File: src/rtl/l2k_mem_pkg.sv
// Shared definitions for the Limn2600 RAM-side bridge.
//   sram_state_t : bridge FSM states
//   HALF_LO/HI   : halfword select (half 0 = low 16 bits, little-endian)
package l2k_mem_pkg;

    typedef enum logic [2:0] {
        ST_IDLE    = 3'd0,
        ST_SETUP   = 3'd1,
        ST_STROBE  = 3'd2,
        ST_HOLD    = 3'd3,
        ST_DONE    = 3'd4,
        ST_RECOVER = 3'd5
    } sram_state_t;

    localparam logic HALF_LO = 1'b0;
    localparam logic HALF_HI = 1'b1;

endpackage

File: src/rtl/l2k_sram_bridge.sv
// Executes the scheduler's single-outstanding 32-bit RAM commands on a
// 16-bit asynchronous SRAM, low halfword first, with WAIT_STATES extra
// strobe cycles per halfword.
// Ports:
//   clk, rst                 clock, async active-high reset
//   mem_addr/wdata/we/ce     command from scheduler (held until mem_rdy)
//   mem_rdata, mem_rdy       read data and one-cycle completion pulse
//   sram_addr                halfword address
//   sram_dq_out/oe, dq_in    data pads
//   sram_ce_n/oe_n/we_n      active-low strobes (registered, glitch-free)
module l2k_sram_bridge
    import l2k_mem_pkg::*;
#(
    parameter int ADDR_W      = 18,
    parameter int WAIT_STATES = 2
) (
    input  logic              clk,
    input  logic              rst,
    input  logic [31:0]       mem_addr,
    input  logic [31:0]       mem_wdata,
    input  logic              mem_we,
    input  logic              mem_ce,
    output logic [31:0]       mem_rdata,
    output logic              mem_rdy,
    output logic [ADDR_W-1:0] sram_addr,
    output logic [15:0]       sram_dq_out,
    output logic              sram_dq_oe,
    input  logic [15:0]       sram_dq_in,
    output logic              sram_ce_n,
    output logic              sram_oe_n,
    output logic              sram_we_n
);

    localparam logic [3:0] WAIT_LAST = 4'(WAIT_STATES);

    sram_state_t       state_r;
    sram_state_t       state_next_s;
    logic [3:0]        wait_cnt_r;
    logic              half_r;
    logic [ADDR_W-2:0] addr_r;
    logic [31:0]       wdata_r;
    logic              we_r;
    logic [31:0]       shadow_r;
    logic              strobe_last_s;
    logic              cmd_we_s;
    logic              busy_next_s;
    logic              latch_s;
    logic              next_half_s;

    assign strobe_last_s = (wait_cnt_r == WAIT_LAST);
    assign latch_s       = (state_r == ST_IDLE) && mem_ce;
    assign next_half_s   = (state_r == ST_HOLD) && (half_r == HALF_LO);
    // In IDLE the command is not latched yet, so pad enables for the
    // upcoming SETUP cycle must look at mem_we directly.
    assign cmd_we_s      = (state_r == ST_IDLE) ? mem_we : we_r;

    // Next-state logic; DONE and RECOVER ignore mem_ce (stale command).
    always_comb begin
        state_next_s = state_r;
        case (state_r)
            ST_IDLE: begin
                if (mem_ce) state_next_s = ST_SETUP;
                else        state_next_s = ST_IDLE;
            end
            ST_SETUP:   state_next_s = ST_STROBE;
            ST_STROBE: begin
                if (strobe_last_s) state_next_s = ST_HOLD;
                else               state_next_s = ST_STROBE;
            end
            ST_HOLD: begin
                if (half_r == HALF_LO) state_next_s = ST_SETUP;
                else                   state_next_s = ST_DONE;
            end
            ST_DONE:    state_next_s = ST_RECOVER;
            ST_RECOVER: state_next_s = ST_IDLE;
            default:    state_next_s = ST_IDLE;
        endcase
    end

    // The SRAM is selected for the whole of both halfword accesses.
    always_comb begin
        busy_next_s = 1'b0;
        case (state_next_s)
            ST_SETUP, ST_STROBE, ST_HOLD: busy_next_s = 1'b1;
            default:                      busy_next_s = 1'b0;
        endcase
    end

    // FSM state, wait counter, half select and command latches.
    always_ff @(posedge clk or posedge rst) begin
        if (rst) begin
            state_r    <= ST_IDLE;
            wait_cnt_r <= 4'd0;
            half_r     <= HALF_LO;
            addr_r     <= '0;
            wdata_r    <= 32'd0;
            we_r       <= 1'b0;
        end else begin
            state_r <= state_next_s;
            if (state_r == ST_STROBE && !strobe_last_s) wait_cnt_r <= wait_cnt_r + 4'd1;
            else                                        wait_cnt_r <= 4'd0;
            if (latch_s) begin
                addr_r  <= mem_addr[ADDR_W:2];
                wdata_r <= mem_wdata;
                we_r    <= mem_we;
                half_r  <= HALF_LO;
            end else if (next_half_s) begin
                half_r <= HALF_HI;
            end
        end
    end

    // Read capture on the last strobe edge, after W+1 cycles of oe_n low.
    always_ff @(posedge clk or posedge rst) begin
        if (rst) begin
            shadow_r <= 32'd0;
        end else if (state_r == ST_STROBE && strobe_last_s && !we_r) begin
            if (half_r == HALF_LO) shadow_r[15:0]  <= sram_dq_in;
            else                   shadow_r[31:16] <= sram_dq_in;
        end
    end

    // Pad registers, driven from the next state so strobes line up with it.
    always_ff @(posedge clk or posedge rst) begin
        if (rst) begin
            sram_addr   <= '0;
            sram_dq_out <= 16'd0;
            sram_dq_oe  <= 1'b0;
            sram_ce_n   <= 1'b1;
            sram_oe_n   <= 1'b1;
            sram_we_n   <= 1'b1;
        end else begin
            if (latch_s) begin
                sram_addr   <= {mem_addr[ADDR_W:2], HALF_LO};
                sram_dq_out <= mem_wdata[15:0];
            end else if (next_half_s) begin
                sram_addr   <= {addr_r, HALF_HI};
                sram_dq_out <= wdata_r[31:16];
            end
            sram_ce_n  <= !busy_next_s;
            sram_dq_oe <= busy_next_s && cmd_we_s;
            sram_oe_n  <= !((state_next_s == ST_STROBE) && !cmd_we_s);
            sram_we_n  <= !((state_next_s == ST_STROBE) && cmd_we_s);
        end
    end

    // Completion pulse; read data holds until the next read completes.
    always_ff @(posedge clk or posedge rst) begin
        if (rst) begin
            mem_rdy   <= 1'b0;
            mem_rdata <= 32'd0;
        end else begin
            mem_rdy <= (state_next_s == ST_DONE);
            if (state_next_s == ST_DONE && !we_r) mem_rdata <= shadow_r;
        end
    end

endmodule

File: config.mk
export PLATFORM = asap7
export DESIGN_NAME = l2k_sram_bridge
export DESIGN_NICKNAME = d
export VERILOG_FILES = /design/src/rtl/l2k_mem_pkg.sv /design/src/rtl/l2k_sram_bridge.sv
export SDC_FILE = /design/constraint.sdc
export NUM_CORES = 1
export LEC_CHECK = 0
export BUFFER_PORTS_ARGS = -buffer_cell BUFx2_ASAP7_75t_R
export CORE_ASPECT_RATIO = 0.8
export CORE_MARGIN = 2
export CORE_UTILIZATION = 30
export CORNER = WC
export DETAILED_ROUTE_END_ITERATION = 10
export PLACE_DENSITY_LB_ADDON = 0.1
export SLEW_MARGIN = 20
export SYNTH_ARGS = -nofsm -noshare
export SYNTH_HDL_FRONTEND = slang
export SYNTH_SLANG_ARGS = --single-unit
File: constraint.sdc
# times in ps, capacitances in fF
create_clock -name clk -period 997 [get_ports clk]
set_clock_uncertainty 10 [all_clocks]
set_input_delay 149.55 -clock clk [delete_from_list [all_inputs] [get_ports clk]]
set_output_delay 149.55 -clock clk [all_outputs]
set_load 0.5 [all_outputs]
Word level (Yosys, flattened, before mapping)
Cells that the tools add are included.

word-level totals
  output and inout port bits = 71
  register bits after elaboration = 161
  bits of input ports = 84
  memories kept = 0
  bits in writable memories = 0
  word-level logic and storage cells = 60
  memory bits (read-only) = 0
  latch bits = 0

cells by class
  equal/unequal tests = 9
  bitwise gates (word level) = 1
  magnitude comparators = 0
  reduce and logical (&&, ||, !) cells = 20
  divide/modulo/power cells = 0
  multiplexer cells = 13
  add/subtract/negate cells = 1
  shift-type cells = 0
  multipliers = 0

operators with widths
  kind                                                              number
  18-bit two-way mux                                                2
  16-bit two-way mux                                                2
  3-bit case mux with 5 select lines                                1
  3-bit by 2-bit == test with 1-bit output (second input constant)  4
  1-bit logical AND                                                 9
  3-bit by 1-bit == test with 1-bit output (second input constant)  2
  3-bit == test (second input constant)                             2
  1-bit logical NOT                                                 6
  1-bit two-way mux                                                 6
  4-bit by 1-bit adder with 4-bit output (second input constant)    1
  4-bit by 2-bit == test with 1-bit output (second input constant)  1
  4-bit two-way mux                                                 1
  2-bit AND reduction                                               2
  3-bit logical NOT                                                 1
  3-bit two-way mux                                                 1
  3-bit OR reduction                                                1
  2-bit nonzero test                                                1
  1-bit NOT                                                         1

Logic depth before layout (Yosys ltp)
Gate-level depths: netlist (run 1).

  word-level depth = 7
  depth in mapped cells = 7
  depth with buffers taken out = 4

Worst setup path after synthesis (run 1)
Ideal clock, no wire load.

  path kind = input-to-reg
  start point = in mem_ce
  end point = reg sram_addr[17]
  required time = 949.1 ps
  cell stages on the path = 6
  path buffers = 2
  data arrival time = 356.7 ps
  slack = 592.5 ps
  library setup time = 37.9 ps
  cells stage by stage = AND2x2 -> AO22x1 -> BUFx2 -> BUFx2 -> AO21x1 -> OAI21x1

on the way
  word-level cells in the longest chain between the ends = 2
  elaborated cells between the ends (all ways) = 3
  those cells by class = mux (1); reduce/logical (2)

RTL lines
  what                                                      RTL line                text
  start, declared                                           l2k_sram_bridge.sv:22   input logic mem_ce,
  1-bit logical AND (*)                                     l2k_sram_bridge.sv:51   assign latch_s = (state_r == ST_IDLE) && mem_ce;
  18-bit two-way mux or 2-bit nonzero test (tied branches)  n/a
  end signal, assigned                                      l2k_sram_bridge.sv:134  sram_addr <= {mem_addr[ADDR_W:2], HALF_LO};
  end signal, assigned                                      l2k_sram_bridge.sv:137  sram_addr <= {addr_r, HALF_HI};
  end, declared                                             l2k_sram_bridge.sv:25   output logic [ADDR_W-1:0] sram_addr,

Mark *: on every way between the ends. The rest lies on a longest branch, timed or not.
A chain may end at the register's enable or synchronous reset.

Worst setup path in the final report (run 1)
  start point = reg state_r[2]
  end point = reg shadow_r[1]

on the way
  word-level cells in the longest chain between the ends = 4

RTL lines
  what                                      RTL line                text
  start, declared                           l2k_sram_bridge.sv:36   sram_state_t state_r;
  start signal, assigned                    l2k_sram_bridge.sv:99   state_r <= state_next_s;
  3-bit by 2-bit == test with 1-bit output  l2k_sram_bridge.sv:117  end else if (state_r == ST_STROBE && strobe_last_s && !we_r) begin
  1-bit logical AND (2 in a row)            l2k_sram_bridge.sv:117
  2-bit AND reduction (no line)             n/a
  end signal, assigned                      l2k_sram_bridge.sv:118  if (half_r == HALF_LO) shadow_r[15:0] <= sram_dq_in;
  end, declared                             l2k_sram_bridge.sv:43   logic [31:0] shadow_r;

Every way passes these cells.

==> flow_summary.ini, run 1 <==
[outcome]
status = finished, final reports clean

[yosys]
synthTopCellsByArea = DFFASRHQNx1 (56%), OA21x2 (8.4%), INVx1 (6.4%)
ys_ff_latch = 144
avgSynthCellArea_um2 = 0.147
yosysTopAreaCellShare_pct = 55.6
synthDistinctLibCells = 30
ys_warn_count = 1
synth_ff_type = DFFASRHQNx1
async_flop_share_pct = 100
ys_top_cells_by_count = DFFASRHQNx1 (144), INVx1 (144), OA21x2 (81)
ys_seq_area_share_pct = 55.6
syn_inst = 669
yosysTopAreaCell = DFFASRHQNx1
syn_area_um2 = 98.2

[route]
drtIter0Drc = 96
wl_per_cell_um = 2.09
num_vias = 6488
ant_nets = 0
viasPerCell = 6.04
drcViolationCount = 0
drt_pass1_iterations = 4
wl_um = 2240

[worst_setup_path]
cp_slowest_cell = OR5x1
worstPathArrival_ps = 659
path_class = reg2reg
crit_top_cell = BUFx2
worst-path-stages = 6
crit_family = simple AND/OR/NAND/NOR gates
crit_end = shadow_r[1]
worst-path-buf-inv = 2
slowest_delay_ps = 137
required_ps = 1079
crit_chain = BUFx2 > NAND2x2 > OR5x1 > BUFx2 > OR3x1 > OA21x2
r2r_start = state_r[2]
critPathLaunch = state_r[2]
r2r_slack_ps = 420
r2r_end = shadow_r[1]
worst-path-max-fanout = 19
end_kind = flip-flop
rr_worst_depth = 6
start_kind = flip-flop

[cells_and_area]
diodes = 0
drive_above_1_share_pct = 33.4
final_nets = 1027
syn_to_final_growth_pct = 23.1
n_fill_cell = 1680
final_cells = 1074

[clock_network]
cts_tree = built
cts_hold_buf = 0
cts_sinks = 144
clk_pin_slew_worst_paths_ps = 24
cts.repair.resized = 0
cts_buffers = 17
cts-root-buf = BUFx4
cts_setup_buffers = 0
h-tree-depth = 4
clk_latency_ps = 125
cts_max_path_buffers = 2

[die]
fp.dieW_um = 24.2
die_h_um = 20.2
core_um2 = 321
dieArea_um2 = 489
start_util_pct = 30.6
io_pins = 155
std_cell_rows = 59

[global_routing]
grt_pass1_wl_um = 3390
grt_pass1_vias = 5929
grt_max_degree = 71
track_usage_pct = 5.59
grt.overflow.total = 0

[timing]
drv_slew = 0
worst_pin_slew_ps = 233
setup_slack_ps = 420
finalSetupTns_ps = 0
finalCriticalPeriod_ps = 577
relSlewSlack_pct = 27.2
hold_viol = 0
rsz0062_at_grt = no
min_period_over_period_pct = 57.9
setup_viol = 0
clock.fmax_ghz = 1.73

[power_and_ir_drop]
power_density_nw_per_um2 = 5350
p_leak_nw = 1110
irDropWorstVdd_mv = 1.33

[place]
preCtsSetupSlack_ps = 339
io_buffer_count = 139
gp_congestion = 0.518
dp.final_hpwl_um = 1570
place_inst = 1036

[worst_hold_path]
hp-class = in2async

[flow_run]
max_cap_violations = 0
-- per-layer routing --
metal | wire [µm] | GRT usage (%)
M4 | 206 | 3.04
M3 | 965 | 9.53
M2 | 935 | 12.7
M6 | 0 | 0
M5 | 136 | 2.54
M7 | 0 | 0
-- metrics by stage --
step	area (µm²)	util (%)	total power [mW]	hold WS [ps]
3_5_place_dp	115	35.7	0.513	74.5
6_report	121	37.7	0.646	36.7
3_3_place_gp	115	35.7	0.512	74.6
2_1_floorplan	104	-	0.454	71.1
5_1_grt	121	37.7	0.677	26.7
4_1_cts	120	37.4	0.651	35.9
-- flip-flops by register name, indices dropped and copies added, names as in the netlist, 3 cells and up --
register / count
wdata_r: 16
sram_dq_out: 16
mem_rdata: 32
shadow_r: 32
state_r: 3
addr_r: 17
wait_cnt_r: 4
sram_addr: 18
-- area by class of cell --
type                    instances  area (µm²)  share of cell area, %
clock buffers                  24        4.77                   3.94
clock inverters                 8       0.758                  0.627
repair buffers                154        11.8                   9.72
inverters                     145        6.43                   5.32
flip-flops and latches        144        54.6                   45.2
well taps                     118        3.44                   2.85
multi-input cells             337        32.8                   27.2
tie cells                     144        6.30                   5.21
-- cell usage in the layout, fill, tap and decap left out --
cell type / instances
OR5x1: 2
AO21x1: 36
BUFx5: 3
BUFx4f: 4
INVx4: 6
NAND2x1: 69
OA211x2: 1
AO22x2: 1
BUFx8: 1
OR2x2: 17
OA31x2: 1
NOR2x1: 3
DFFASRHQNx1: 144
OR3x1: 37
XOR2x2: 2
AND4x1: 17
INVx2: 1
INVx6: 3
BUFx3: 1
INVx1: 143
AOI21x1: 16
AND2x2: 23
AND5x1: 1
NAND2x2: 2
BUFx6f: 1
OA21x2: 81
AOI22x1: 1
BUFx2: 144
BUFx10: 23
AND3x1: 2
TIEHIx1: 144
XNOR2x2: 1
OAI21x1: 22
BUFx4: 1
NOR2x2: 2
-- kinds of logic after synthesis --
group	Yosys count	share of synthesized area, %
xor+xnor	3	0.490
simple gates	175	16.2
compound gates	159	16.8
buf+inv	187	11.0
other cells	1	0.0445
flops	144	55.6
-- how the worst min path moves through the flow --
stage                         start               to  slack [ps]  cells past startpoint
detailed placement   sram_dq_out[5]   sram_dq_out[5]          75                      1
global route                    rst    sram_addr[10]          27                      2
CTS                             rst    sram_addr[10]          36                      2
finish                          rst    sram_addr[10]          37                      2
floorplan            sram_dq_out[0]   sram_dq_out[0]          71                      1
global placement    sram_dq_out[13]  sram_dq_out[13]          75                      1
-- power breakdown --
part           switching (mW)  total (mW)  internal [mW]
clock network          0.0560       0.137         0.0810
logic                   0.122       0.255          0.132
registers              0.0341       0.255          0.220
total                   0.212       0.646          0.433
Power figures use the tool's default switching activity.
==> run 2, diff against run 1 <==
--- a/config.mk
+++ b/config.mk
@@ -5,6 +5,7 @@
 export SDC_FILE = /design/constraint.sdc
 export NUM_CORES = 1
 export LEC_CHECK = 0
+export ABC_AREA = 1
 export BUFFER_PORTS_ARGS = -buffer_cell BUFx2_ASAP7_75t_R
 export CORE_ASPECT_RATIO = 0.8
 export CORE_MARGIN = 2
==> constraint.sdc (replaced) <==
# times in ps, capacitances in fF
create_clock -name clk -period 470 [get_ports clk]
set_clock_uncertainty 10 [all_clocks]
set_input_delay 70.5 -clock clk [delete_from_list [all_inputs] [get_ports clk]]
set_output_delay 70.5 -clock clk [all_outputs]
set_load 0.5 [all_outputs]
==> flow_summary.ini, run 2 <==
[yosys]
syn_area_um2 = 100
ys_seq_area_share_pct = 54.5
ys_warn_count = 1
avgSynthCellArea_um2 = 0.155
yosysTopAreaCell = DFFASRHQNx1
syn_inst = 648
ys_ff_latch = 144
synthDistinctLibCells = 26
yosysTopAreaCellShare_pct = 54.5
synth.most_common_cell = OAI21x1
ys_top_cells_by_count = OAI21x1 (148), DFFASRHQNx1 (144), INVx1 (144)
synthTopCellsByArea = DFFASRHQNx1 (54%), OAI21x1 (17%), AOI21x1 (7.8%)
async_flop_share_pct = 100
synth_ff_type = DFFASRHQNx1

[timing]
rsz0062_at_grt = no
finalCriticalPeriod_ps = 449
relSlewSlack_pct = 35.4
finalSetupTns_ps = 0
drv_slew = 0
worst_pin_slew_ps = 207
setup_viol = 0
min_period_over_period_pct = 95.5
hold_viol = 0
clock.fmax_ghz = 2.23

[die]
start_util_pct = 30.9
core_um2 = 324
io_pins = 155
dieArea_um2 = 497
fp.dieW_um = 24.4
die_h_um = 20.3
std_cell_rows = 59

[clock_network]
cts.repair.resized = 0
clk_latency_ps = 124
cts_hold_buf = 132
h-tree-depth = 4
cts_sinks = 144
cts_setup_buffers = 0
cts_buffers = 17
cts_max_path_buffers = 2
clk_pin_slew_worst_paths_ps = 24
cts-root-buf = BUFx4
cts_tree = built

[route]
ant_nets = 0
drt_pass1_iterations = 3
wl_per_cell_um = 1.92
drcViolationCount = 0
num_vias = 7052
viasPerCell = 5.89
drtIter0Drc = 93
wl_um = 2300

[worst_setup_path]
worstPathArrival_ps = 527
path_class = reg2reg
slowest_delay_ps = 117
r2r_slack_ps = 21
critPathLaunch = state_r[1]
cp_slowest_cell = DFFASRHQNx1
crit_chain = NAND2x2 > NOR2x2 > NAND2x2 > NAND2x2 > BUFx6f > NOR2x1 > AOI21x1
end_kind = flip-flop
r2r_start = state_r[1]
worst-path-max-fanout = 28
required_ps = 548
start_kind = flip-flop
crit_top_cell = NAND2x2

[outcome]
status = finished, final reports clean

[global_routing]
grt_util_m2_pct = 12.9
grt_pass1_wl_um = 3590
grt_pass1_vias = 6766
grt.overflow.total = 0
track_usage_pct = 5.72
m4_usage_pct = 2.49
top_usage_layer = M2
grt_max_degree = 71
use_m3_pct = 11.1

[power_and_ir_drop]
irDropWorstVdd_mv = 2.75
power_density_nw_per_um2 = 11300
power_mw = 1.51
p_leak_nw = 1190

[place]
gp_congestion = 0.519
io_buffer_count = 139
dp.final_hpwl_um = 1620

[cells_and_area]
drive_above_1_share_pct = 32.0
syn_to_final_growth_pct = 33.6
final_nets = 1151
final_common_cell = BUFx2
layout_common_cells = BUFx2 (278), OAI21x1 (148), DFFASRHQNx1 (144), TIEHIx1 (144), INVx1 (142)
diodes = 0
top_regs = mem_rdata: 32 flops, shadow_r: 32 flops, sram_addr: 18 flops

[worst_hold_path]
hp-class = in2reg
worstHoldStart = mem_ce

[flow_run]
max_cap_violations = 0
run 2: cell count changes after synthesis, moves of 16 or more:
cell,delta
AND2x2,-21
AND4x1,-17
AO21x1,-19
AOI21x1,+51
NAND2x1,-47
NOR2x1,+36
OA21x2,-80
OAI21x1,+126
OR2x2,-16
OR3x1,-35
run 2: kinds of logic (layout without fill, tap and decap cells):
family | after synthesis | after routing | share of synthesized area, %
flip-flops | 144 | 144 | 54.5
other | 1 | 144 | 0.0437
AND/OR/NAND/NOR | 82 | 82 | 8.08
XOR/XNOR | 1 | 1 | 0.160
AO/OA/AOI/OAI | 233 | 233 | 26.6
buffers and inverters | 187 | 475 | 10.6
run 2: final cells by class:
class                   instances  area (µm²)
clock buffers                  26        5.09
multi-input cells             316        34.9
clock inverters                 5       0.437
tie cells                     144        6.30
well taps                     118        3.44
inverters                     148        6.69
repair buffers                296        22.4
flip-flops and latches        144        54.6
fillers                      1732         190
run 2: path summary, 6_finish.rpt:
path	end	cells past startpoint
worst max-delay path	sram_dq_out[10]	7
worst max register to register	sram_dq_out[10]	7
worst min-delay path	sram_addr[17]	4
max in group asynchronous	shadow_r[4]	5
min in group asynchronous	wdata_r[22]	4
worst min register to register	mem_rdata[25]	1
run 2: worst max-delay path: cells and delay by family (launching register included):
family	cells	cell delay, ps
compound gates	1	23
buf+inv	1	65
flops	1	117
simple gates	5	180
run 2: power breakdown:
part	total (mW)	switching (mW)	internal, mW
registers	0.562	0.0653	0.496
logic	0.654	0.398	0.256
clock network	0.292	0.114	0.178
run 2: metrics by stage:
stage | util (%) | hold WS, ps | instance area [µm²] | worst slack [ps] | cells
final | 41.3 | 14.6 | 134 | 21.1 | 1197
after global routing | 41.3 | 7.92 | 134 | 1.62 | 1197
after CTS | 41.2 | 1.29 | 134 | 14.0 | 1196
after detailed placement | 36.6 | 70.5 | 119 | 26.0 | 1033
after global placement | 36.6 | 70.1 | 119 | 28.3 | 1033
after floorplan | - | 68.8 | 106 | 55.2 | 791
run 2: layer usage:
metal  vias to the layer above  share of wire (%)  wire (µm)
M1                        2704                  -          -
M7                           -                  0          0
M6                           0                  0          0
M3                         297                 46       1070
M5                           0                4.5        103
M4                         100                7.7        176
M2                        3951                 41        951
